<file path="config.mk">
export PLATFORM = ihp-sg13g2
export DESIGN_NAME = vco_mmd_counter
export DESIGN_NICKNAME = d
export VERILOG_FILES = /design/src/rtl/vco_mmd_counter.sv
export SDC_FILE = /design/constraint.sdc
export NUM_CORES = 1
export LEC_CHECK = 0
export ABC_AREA = 1
export BUFFER_PORTS_ARGS = -buffer_cell sg13g2_buf_4
export CELL_PAD_IN_SITES_DETAIL_PLACEMENT = 1
export CELL_PAD_IN_SITES_GLOBAL_PLACEMENT = 2
export CORE_UTILIZATION = 37
export CTS_CLUSTER_SIZE = 7
export DETAILED_ROUTE_END_ITERATION = 6
export PLACE_DENSITY = 0.84
export SYNTH_ARGS = -nofsm -noshare
export SYNTH_HDL_FRONTEND = slang
export SYNTH_SLANG_ARGS = --single-unit
</file>
<file path="constraint.sdc">
create_clock -name CKVCNT -period 6.3 [get_ports CKVCNT]
set_input_delay 1.26 -clock CKVCNT [delete_from_list [all_inputs] [get_ports CKVCNT]]
set_output_delay 1.26 -clock CKVCNT [all_outputs]
set_load 0.05 [all_outputs]
</file>
<file path="src/rtl/vco_mmd_counter.sv">
// Fractional-N multi-modulus divider counter.
// Divides CKVCNT by DIVN (clamped to MIN_DIV) plus a first-order sigma-delta
// carry from a FRAC_W-bit phase accumulator. The ratio is latched only at
// period load, so CKOUT periods are always complete and glitch-free.
module vco_mmd_counter #(
  parameter int WIDTH   = 8,
  parameter int FRAC_W  = 8,
  parameter int MIN_DIV = 4
) (
  input  logic              CKVCNT,
  input  logic              NRST,
  input  logic              EN,
  input  logic [WIDTH-1:0]  DIVN,
  input  logic [FRAC_W-1:0] FRAC,
  output logic              CKOUT,
  output logic              TC,
  output logic [WIDTH:0]    CNT,
  output logic [WIDTH:0]    PER
);

  typedef enum logic {IDLE, RUN} state_t;

  localparam logic [WIDTH:0] MIN_DIV_W = (WIDTH+1)'(MIN_DIV);
  localparam logic [WIDTH:0] ONE_W     = (WIDTH+1)'(1);

  state_t              state_q, state_d;
  logic [WIDTH:0]      cnt_q, cnt_d;
  logic [WIDTH:0]      per_q, per_d;
  logic                ckout_q, ckout_d;
  logic                tc_q, tc_d;
  logic [FRAC_W-1:0]   acc_q, acc_d;

  logic                load;
  logic [WIDTH:0]      nc;
  logic [FRAC_W:0]     acc_sum;
  logic [WIDTH:0]      p_len;
  logic [WIDTH:0]      p_m1;
  logic [WIDTH:0]      cnt_m1;

  // State register and datapath flops; reset clears everything including ACC.
  always_ff @(posedge CKVCNT or negedge NRST) begin
    if (!NRST) begin
      state_q <= IDLE;
      cnt_q   <= '0;
      per_q   <= '0;
      ckout_q <= 1'b0;
      tc_q    <= 1'b0;
      acc_q   <= '0;
    end else begin
      state_q <= state_d;
      cnt_q   <= cnt_d;
      per_q   <= per_d;
      ckout_q <= ckout_d;
      tc_q    <= tc_d;
      acc_q   <= acc_d;
    end
  end

  // Next state: a load happens on leaving IDLE or at the end of a period
  // while enabled; dropping EN only takes effect at the period end.
  always_comb begin
    state_d = state_q;
    load    = 1'b0;
    case (state_q)
      IDLE: begin
        if (EN) begin
          load    = 1'b1;
          state_d = RUN;
        end
      end
      RUN: begin
        if (cnt_q == '0) begin
          if (EN) load = 1'b1;
          else    state_d = IDLE;
        end
      end
      default: state_d = IDLE;
    endcase
  end

  // Period arithmetic: clamped ratio plus accumulator carry, kept one bit
  // wider than DIVN so 2^WIDTH-1 plus a carry still fits.
  always_comb begin
    nc      = ({1'b0, DIVN} < MIN_DIV_W) ? MIN_DIV_W : {1'b0, DIVN};
    acc_sum = {1'b0, acc_q} + {1'b0, FRAC};
    p_len   = nc + {{WIDTH{1'b0}}, acc_sum[FRAC_W]};
    p_m1    = p_len - ONE_W;
    cnt_m1  = cnt_q - ONE_W;
  end

  // Output/datapath next values: load, count down, or fall back to idle zeros.
  always_comb begin
    cnt_d   = cnt_q;
    per_d   = per_q;
    ckout_d = ckout_q;
    tc_d    = tc_q;
    acc_d   = acc_q;
    if (load) begin
      acc_d   = acc_sum[FRAC_W-1:0];
      per_d   = p_len;
      cnt_d   = p_m1;
      ckout_d = 1'b1;
      tc_d    = (p_m1 == '0);
    end else if (state_q == RUN) begin
      if (cnt_q != '0) begin
        cnt_d   = cnt_m1;
        // High for the first ceil(P/2) cycles, low for the remaining floor(P/2).
        ckout_d = (cnt_m1 >= (per_q >> 1));
        tc_d    = (cnt_m1 == '0);
      end else begin
        cnt_d   = '0;
        per_d   = '0;
        ckout_d = 1'b0;
        tc_d    = 1'b0;
      end
    end
  end

  assign CKOUT = ckout_q;
  assign TC    = tc_q;
  assign CNT   = cnt_q;
  assign PER   = per_q;

endmodule

</file>
==> summary.txt, run 1 <==
Clock tree
  – Num CTS Buffers: 9
  – CTS tree: built
  – Worst-Skew Late Latency: 220 ps
  – Cts hold-fix bufs: 0
  – CTS H-Tree Depth: 3
  – Clk sinks: 29
  – CTS root buf: buf_4
  – # Post-CTS Setup Buffers: 0
  – Maximum clock path buffer count: 2
  – Post-cts resize count: 0
  – Clk slew on worst S/H paths: 40 ps

Setup path
  – R2R Setup Slk: 3760 ps
  – Worst-path fanout max: 4
  – Crit Path Class: primary input to register
  – Worst Path Required: 6400 ps
  – CP Capture Type: register
  – WP data arrival: 3130 ps
  – Crit path launch type: primary input

STA
  – Hold_ws: 293 ps
  – Fmax: 331 MHz
  – Clock skew: 7.18 ps
  – Fin. Hold Viols: 0
  – Slew of the pin with the lowest slew margin: 262 ps
  – TNS Setup: 0 ps
  – Max Slew Vio Count: 0
  – Max-fanout violation count: 0
  – Final setup vio count: 0
  – RSZ-0062 raised after global routing: no
  – Period utilization: 48.0%
  – Slew HR: 89.6%
  – Tmin final: 3020 ps

Floorplan
  – FP Rows: 25
  – Starting density of the core: 37.8%
  – Die Area: 17200 um2
  – Tap cells: 0
  – Die Width: 131 um
  – Core footprint: 9030 um2
  – I/O pins: 39
  – Die Y: 131 um

Power and ir drop
  – Power per cell area: 203 nW/um2
  – Maximum VDD drop: 1200 uV
  – P_leak: 297 nW

Layout
  – Non-Filler Instances: 304
  – Fillers: 669
  – Area grow syn2layout: 21.4%
  – Multi-input gate area: 1780 um2
  – Commonest non-fill, non-tap cell in the layout: buf_4
  – Diodes inserted: 0
  – Share of layout cells above drive strength 1: 21.7%
  – FF/Latch Area: 1420 um2
  – Most frequent cells in the layout: 47 x buf_4, 38 x nand2_1, 36 x inv_1
  – Final instance area: 4140 um2
  – NumNets Final: 322

Run
  – Max Cap Viol: 0

Detailed routing
  – DRC violations left: 0
  – Routed WL: 7.18 mm
  – Total number of vias: 1668
  – TritonRoute pass-1 iters: 4
  – WL per Instance: 23.6 um
  – Initial DRC count: 89
  – Final ANT Viol Nets: 0
  – Vias per cell: 5.49

Yosys
  – Syn nets: 268
  – Yosys cell types: 24
  – Syn Area/Cell: 13.7 um2
  – Post-synthesis sequential area ratio: 41.6%
  – Seq cells post-synth: 29
  – Netlist Area Pre-Place: 3410 um2
  – Post-Syn Instances: 249
  – Synth warn: 1

GRT
  – Initial antenna violation count: 0
  – Vias in the first global route: 1930
  – Grt total ovfl: 0
  – First-pass GRT wire length: 11.7 mm
  – GRT Total Usage: 6.17%
  – Largest net degree at the start of global routing: 9

Worst hold path
  – Hold Path Class: register to register

Placed design
  – Gpl congestion: 0.484
  – Port Buf Inserts: 38
  – Placed Area: 4000 um2
  – DP Cell Count: 292
  – Hpwl dp: 5.76 mm

Status
  – Status: completed
path summary, 6_finish.rpt:
path / endpoint / start / depth (start not counted)
worst max-delay path: CNT[7] / FRAC[0] / 25
worst min-delay path: acc_q[0] / acc_q[0] / 1
worst max register to register: CNT[2] / CNT[0] / 19
worst min register to register: acc_q[0] / acc_q[0] / 1
max in group asynchronous: PER[5] / NRST / 3
min in group asynchronous: acc_q[5] / NRST / 1
power breakdown:
group	internal [mW]	switching [mW]
sequential	0.341	0.0420
clock	0.0536	0.0488
combinational	0.145	0.211
total	0.539	0.302
cell usage after synthesis:
library cell | instances | area [um2]
nand2_1 | 38 | 276
inv_1 | 33 | 180
nor2_1 | 30 | 218
dfrbpq_1 | 29 | 1420
xnor2_1 | 20 | 290
a21oi_1 | 17 | 154
o21ai_1 | 16 | 145
nand2_2 | 15 | 163
xor2_1 | 9 | 131
a22oi_1 | 7 | 75.9
nand3_1 | 7 | 63.5
nand2b_1 | 4 | 36.3
buf_2 | 3 | 27.2
nand4_1 | 3 | 32.7
nor2b_1 | 3 | 27.2
nor3_1 | 3 | 27.2
a21o_1 | 2 | 25.4
a221oi_1 | 2 | 29.0
nor2_2 | 2 | 21.8
nor4_1 | 2 | 21.8
a21oi_2 | 1 | 14.5
and2_1 | 1 | 9.07
buf_1 | 1 | 7.26
nor3_2 | 1 | 16.3
routing by layer:
layer   GRT usage, %  routed length [um]
Metal5             0                   0
Metal4         0.193                  80
Metal3          10.5                3370
Metal2          14.4                3720
flip-flops by register name (all words and copies together) (netlist names):
register and count:
CKOUT 1, CNT 9, PER 9, TC 1, acc_q 8, state_q 1
critical path, stage by stage:
cell and delay (ps):
buf_4 70, nand2_2 50, o21ai_1 140, nand2_1 90, nand2_2 50, nand2_2 50, nand2_2 40, nand2_2 50
nand2_2 40, nand2_2 50, nand2_2 50, nand2_2 50, nand2_2 50, nand2_2 50, nand2_2 50, nand4_1 220
nand2_1 160, nand2_2 90, nor2_2 110, nand2_2 80, nor2_2 80, nand2_2 70, nor2_1 80, nor2b_1 60
a21oi_2 50
area by class of cell:
type                    count  share of cell area, %
multi-input cells         183                   42.9
repair buffers             47                   14.9
inverters                  33                   4.34
clock buffers               9                   3.15
flip-flops and latches     29                   34.3
clock inverters             3                  0.394
per-stage QoR:
stage	util [%]	total power, mW	setup slack [ps]
6_report	45.9	0.841	3280
2_1_floorplan	-	0.629	3340
3_5_place_dp	44.3	0.744	3060
3_3_place_gp	44.3	0.740	3120
5_1_grt	45.9	0.896	3070
4_1_cts	45.9	0.851	3270
logic make-up after synthesis:
family / Yosys count / synth area share, %
simple gates: 109 / 26.7
flops: 29 / 41.6
xor+xnor: 29 / 12.3
buf+inv: 37 / 6.27
compound gates: 45 / 13.0
No activity file was read; power rests on OpenSTA's default activity.
==> run 2, diff against run 1 <==
--- a/config.mk
+++ b/config.mk
@@ -5,14 +5,14 @@
 export SDC_FILE = /design/constraint.sdc
 export NUM_CORES = 1
 export LEC_CHECK = 0
-export ABC_AREA = 1
+export ABC_AREA = 0
 export BUFFER_PORTS_ARGS = -buffer_cell sg13g2_buf_4
 export CELL_PAD_IN_SITES_DETAIL_PLACEMENT = 1
 export CELL_PAD_IN_SITES_GLOBAL_PLACEMENT = 2
-export CORE_UTILIZATION = 37
+export CORE_UTILIZATION = 36
 export CTS_CLUSTER_SIZE = 7
 export DETAILED_ROUTE_END_ITERATION = 6
-export PLACE_DENSITY = 0.84
+export PLACE_DENSITY = 0.79
 export SYNTH_ARGS = -nofsm -noshare
 export SYNTH_HDL_FRONTEND = slang
 export SYNTH_SLANG_ARGS = --single-unit
==> constraint.sdc (replaced) <==
create_clock -name CKVCNT -period 3 [get_ports CKVCNT]
set_input_delay 0.6 -clock CKVCNT [delete_from_list [all_inputs] [get_ports CKVCNT]]
set_output_delay 0.6 -clock CKVCNT [all_outputs]
set_load 0.05 [all_outputs]
==> summary.txt, run 2 <==
Status
  – Status: completed

STA
  – Max Slew Vio Count: 0
  – Slew of the pin with the lowest slew margin: 351 ps
  – TNS Setup: 0 ps
  – Final setup vio count: 0
  – Post-route setup slack: 1080 ps
  – Max-fanout violation count: 0
  – RSZ-0062 raised after global routing: no
  – Fmax: 521 MHz
  – Slew HR: 86.0%
  – Tmin final: 1920 ps
  – Fin. Hold Viols: 0
  – Period utilization: 64.0%
  – Clock skew: 8.30 ps

Yosys
  – Post-synthesis sequential area ratio: 38.5%
  – Syn Area/Cell: 14.5 um2
  – Post-Syn Instances: 254
  – Yosys cell types: 31
  – Synth warn: 1
  – Leading cell types by count after synthesis: 37 x o21ai_1, 29 x dfrbpq_1, 27 x nand2_1, 18 x nor2_1, 15 x xor2_1
  – Netlist Area Pre-Place: 3690 um2
  – Seq cells post-synth: 29
  – Syn nets: 273
  – Most frequent cell after synthesis: o21ai_1
  – Dominant synthesized flop cell: dfrbpq_1
  – Synth area leader: dfrbpq_1
  – Synth area leaders: dfrbpq_1 39%, o21ai_1 9.1%, xor2_1 5.9%
  – Area share of the largest cell type after synthesis: 38.5%

Clock tree
  – Cts hold-fix bufs: 0
  – CTS H-Tree Depth: 3
  – Clk slew on worst S/H paths: 40 ps
  – CTS root buf: buf_4
  – # Post-CTS Setup Buffers: 0
  – CTS tree: built
  – Num CTS Buffers: 9
  – Maximum clock path buffer count: 2
  – Clk sinks: 29
  – Post-cts resize count: 0
  – Worst-Skew Late Latency: 220 ps

Power and ir drop
  – P_leak: 340 nW
  – Comb power frac: 43.0%
  – Power per cell area: 408 nW/um2
  – Psw: 0.661 mW
  – Sw frac: 36.8%
  – Power, Total: 1.80 mW
  – Reg power frac: 45.1%
  – Internal power: 1.14 mW
  – Maximum VDD drop: 6670 uV
  – Clk network pwr share: 11.9%

Floorplan
  – Die Area: 18600 um2
  – Tap cells: 0
  – Die Width: 136 um
  – Die Y: 136 um
  – Core footprint: 9910 um2
  – Starting density of the core: 37.2%
  – I/O pins: 39
  – FP Rows: 26

Setup path
  – Worst path slowest cell: nor4_2
  – Setup crit start: FRAC[0]
  – Crit-path cells: buf_4, a21o_1, a221oi_1, a21oi_2, nor4_1, nor4_2, buf_1, nand3_1, xor2_1, o21ai_1
  – Worst-path fanout max: 8
  – WP data arrival: 2010 ps
  – Worst Path Required: 3090 ps
  – CP top delay family: simple AND/OR/NAND/NOR gates
  – Critical path's largest stage delay: 320 ps
  – Setup crit end: PER[4]
  – Worst r2r src: acc_q[4]
  – Buf/Inv on CP: 2
  – Crit Path Class: primary input to register
  – Reg-to-reg endpoint: PER[4]
  – R2R Setup Slk: 1270 ps
  – Stages on the worst setup path: 10
  – FF-to-FF path depth: 9
  – Crit path launch type: primary input
  – CP Capture Type: register

Placed design
  – Hpwl dp: 6.45 mm
  – Port Buf Inserts: 38
  – Placed Area: 4270 um2
  – Setup slack at placement: 850 ps
  – Gpl congestion: 0.477

Layout
  – NumNets Final: 328
  – Fillers: 709
  – Diodes inserted: 0
  – Share of layout cells above drive strength 1: 18.4%
  – Commonest non-fill, non-tap cell in the layout: buf_4
  – Multi-input gate area: 2160 um2
  – Most frequent cells in the layout: 47 x buf_4, 37 x o21ai_1, 29 x dfrbpq_1
  – Final instance area: 4410 um2
  – FF/Latch Area: 1420 um2
  – Area grow syn2layout: 19.7%

GRT
  – Initial antenna violation count: 0
  – Grt total ovfl: 0
  – GRT Total Usage: 6.36%
  – First-pass GRT wire length: 12.8 mm
  – Vias in the first global route: 2031
  – Largest net degree at the start of global routing: 9

Detailed routing
  – Wire length on Metal2: 4.29 mm
  – Vias per cell: 6.17
  – Initial DRC count: 95
  – Routed WL: 8.12 mm
  – WL per Instance: 26.2 um
  – Metal3 wire len: 3.69 mm
  – Final ANT Viol Nets: 0
  – DRC violations left: 0
  – TritonRoute pass-1 iters: 4
  – Metal4 wire len: 144 um
  – Total number of vias: 1913

Run
  – Max Cap Viol: 0

Worst hold path
  – Hold Path Class: register to register
-- run 2: cells by family after synthesis --
logic type | count (synthesis) | share of synthesized area (%)
AO/OA/AOI/OAI | 69 | 18.9
XOR/XNOR | 29 | 11.4
AND/OR/NAND/NOR | 112 | 27.9
multiplexers | 1 | 0.492
flip-flops | 29 | 38.5
buffers and inverters | 14 | 2.81
-- run 2: worst register-to-register path, stage by stage, from the launching register on --
cell	delay [ps]
dfrbpq_1	260
nand3_1	110
and2_2	100
o21ai_1	160
nor4_1	100
nor4_2	320
buf_1	230
nand3_1	120
xor2_1	120
o21ai_1	90
-- run 2: routing by layer --
layer   part of all wire [%]  GRT usage, %  vias to the layer above
Metal1                     -             -                     1030
Metal2                    53          15.7                      856
Metal3                    45          10.3                       27
Metal4                   1.8             0                        0
Metal5                     0             0                        -
-- run 2: power by group through the flow --
stage / sequential (mW) / combinational (mW) / clock (mW)
2_1_floorplan: 0.940 / 0.410 / 0
3_3_place_gp: 0.818 / 0.771 / 0
3_5_place_dp: 0.819 / 0.782 / 0
4_1_cts: 0.815 / 0.784 / 0.221
5_1_grt: 0.827 / 0.857 / 0.239
6_report: 0.812 / 0.773 / 0.214
-- run 2: metrics by stage --
step | instances | util, % | hold WS, ps
CTS | 310 | 44.5 | 292
global route | 310 | 44.5 | 310
floorplan | 254 | - | 264
finish | 310 | 44.5 | 288
global placement | 298 | 43.1 | 280
detailed placement | 298 | 43.1 | 281
-- run 2: worst min path at each step --
| stage | slack [ps] | depth (start not counted) | end | from |
|---|---|---|---|---|
| final | 290 | 2 | TC | TC |
| after global routing | 310 | 2 | TC | TC |
| after CTS | 290 | 2 | TC | TC |
| after detailed placement | 280 | 2 | TC | TC |
| after global placement | 280 | 2 | TC | TC |
| after floorplan | 260 | 1 | acc_q[2] | acc_q[2] |
-- run 2: cell type report --
class | count | area share, %
clock buffers | 9 | 2.96
flip-flops and latches | 29 | 32.2
clock inverters | 3 | 0.370
repair buffers | 50 | 14.5
multi-input cells | 211 | 49.0
inverters | 8 | 0.987
==> run 3, diff against run 2 <==
--- a/config.mk
+++ b/config.mk
@@ -9,10 +9,10 @@
 export BUFFER_PORTS_ARGS = -buffer_cell sg13g2_buf_4
 export CELL_PAD_IN_SITES_DETAIL_PLACEMENT = 1
 export CELL_PAD_IN_SITES_GLOBAL_PLACEMENT = 2
-export CORE_UTILIZATION = 36
+export CORE_UTILIZATION = 33
 export CTS_CLUSTER_SIZE = 7
 export DETAILED_ROUTE_END_ITERATION = 6
-export PLACE_DENSITY = 0.79
+export PLACE_DENSITY = 0.76
 export SYNTH_ARGS = -nofsm -noshare
 export SYNTH_HDL_FRONTEND = slang
 export SYNTH_SLANG_ARGS = --single-unit
==> constraint.sdc (replaced) <==
create_clock -name CKVCNT -period 1.6 [get_ports CKVCNT]
set_input_delay 0.32 -clock CKVCNT [delete_from_list [all_inputs] [get_ports CKVCNT]]
set_output_delay 0.32 -clock CKVCNT [all_outputs]
set_load 0.05 [all_outputs]
==> summary.txt, run 3 (same netlist as run 2, synthesis figures left out) <==
Status
  – Status: completed

STA
  – Slew of the pin with the lowest slew margin: 335 ps
  – Fin. Hold Viols: 0
  – Max-fanout violation count: 0
  – Final setup vio count: 0
  – RSZ-0062 raised after global routing: yes
  – Slew HR: 86.6%
  – Hold_ws: 284 ps
  – Max Slew Vio Count: 0
  – Period utilization: 95.2%
  – Fmax: 657 MHz
  – Post-route setup slack: 77.2 ps
  – Clock skew: 7.27 ps
  – Tmin final: 1520 ps
  – TNS Setup: 0 ps

Setup path
  – Most Frequent Cell on Critical Path: o21ai_1
  – Stages on the worst setup path: 10
  – Worst path slowest cell: dfrbpq_2
  – Critical path's largest stage delay: 190 ps
  – Setup crit end: acc_q[6]
  – Reg-to-reg endpoint: acc_q[6]
  – Crit path launch type: register
  – Worst r2r src: acc_q[0]
  – WP data arrival: 1630 ps
  – Buf/Inv on CP: 2
  – Crit Path Class: register to register
  – CP top delay family: compound AO/OA/AOI/OAI gates
  – Crit-path cells: a21o_1, a221oi_1, buf_2, a21oi_2, buf_2, o21ai_1, o21ai_1, o21ai_1, mux2_1, xnor2_1
  – FF-to-FF path depth: 10
  – Worst-path fanout max: 3
  – R2R Setup Slk: 80 ps
  – Setup crit start: acc_q[0]
  – CP Capture Type: register
  – Worst Path Required: 1710 ps

Layout
  – Area grow syn2layout: 30.0%
  – Fin util: 44.7%
  – Share of layout cells above drive strength 1: 20.6%
  – Most frequent cells in the layout: 47 x buf_4, 47 x buf_1, 37 x o21ai_1
  – NumNets Final: 372
  – Fillers: 803
  – Diodes inserted: 0
  – Non-Filler Instances: 354

Placed design
  – DP Cell Count: 333
  – Port Buf Inserts: 38
  – Hpwl dp: 6.95 mm
  – Gpl congestion: 0.469
  – Setup slack at placement: -129 ps

Power and ir drop
  – P_leak: 358 nW
  – Reg power frac: 42.0%
  – Sw frac: 37.0%
  – Power per cell area: 744 nW/um2
  – Comb power frac: 46.7%
  – Internal power: 2.24 mW
  – Maximum VDD drop: 7090 uV
  – Psw: 1.32 mW
  – Clk network pwr share: 11.3%

GRT
  – Largest net degree at the start of global routing: 9
  – Initial antenna violation count: 0
  – Vias in the first global route: 2228
  – GRT Total Usage: 6.21%
  – Grt total ovfl: 0
  – First-pass GRT wire length: 13.6 mm

Floorplan
  – Core footprint: 10700 um2
  – Die Area: 19800 um2
  – Die Y: 141 um
  – Tap cells: 0
  – Starting density of the core: 34.4%
  – Die Width: 141 um
  – I/O pins: 39
  – FP Rows: 27

Worst hold path
  – Worst hold path depth: 2
  – Hold Path Class: primary input to register

Detailed routing
  – WL per Instance: 24.6 um
  – Vias per cell: 5.75
  – DRC violations left: 0
  – Total number of vias: 2036
  – Initial DRC count: 110
  – TritonRoute pass-1 iters: 4
  – Final ANT Viol Nets: 0
  – Routed WL: 8.71 mm

Clock tree
  – Maximum clock path buffer count: 2
  – Clk slew on worst S/H paths: 40 ps
  – CTS root buf: buf_4
  – Num CTS Buffers: 9
  – Clk sinks: 29
  – Worst-Skew Late Latency: 220 ps
  – CTS H-Tree Depth: 3
  – CTS tree: built

Run
  – Max Cap Viol: 0
## run 3: through the flow
stage	power [mW]	instance area, um2
6_report	3.56	4790
5_1_grt	3.81	4790
3_5_place_dp	3.11	4530
2_1_floorplan	2.53	3690
4_1_cts	3.52	4680
3_3_place_gp	3.08	4530
## run 3: power groups by stage
stage / registers (mW) / clock network (mW) / logic (mW)
after detailed placement: 1.51 / 0 / 1.60
after global routing: 1.53 / 0.452 / 1.83
after CTS: 1.50 / 0.416 / 1.61
after floorplan: 1.76 / 0 / 0.769
final: 1.50 / 0.403 / 1.66
after global placement: 1.50 / 0 / 1.58
## run 3: final cells by class
cell class                 instances  area [um2]  share of cell area, %
clock inverter                     3        16.3                  0.341
clock buffer                       9         131                   2.73
multi-input combinational        211        2200                   46.0
timing repair buffer              94         974                   20.3
sequential                        29        1420                   29.7
inverter                           8        43.5                  0.908
## run 3: timing repair
| item | CTS | global route |
|---|---|---|
| setup buffers | 0 | 9 |
| gates resized for setup | 0 | 7 |
| endpoints found under the setup margin | 0 | 21 |
| hold buffers | 0 | 0 |
## run 3: worst min-delay path by stage
stage,start,end
after global routing,DIVN[6],PER[8]
after detailed placement,acc_q[2],acc_q[2]
after floorplan,acc_q[2],acc_q[2]
after global placement,TC,TC
final,EN,state_q
after CTS,EN,state_q
## run 3: layer usage
layer   wire, um  global-route usage, %
Metal2      4730                   15.4
Metal3      3900                   10.1
Metal4        74                      0
Metal5         0                      0
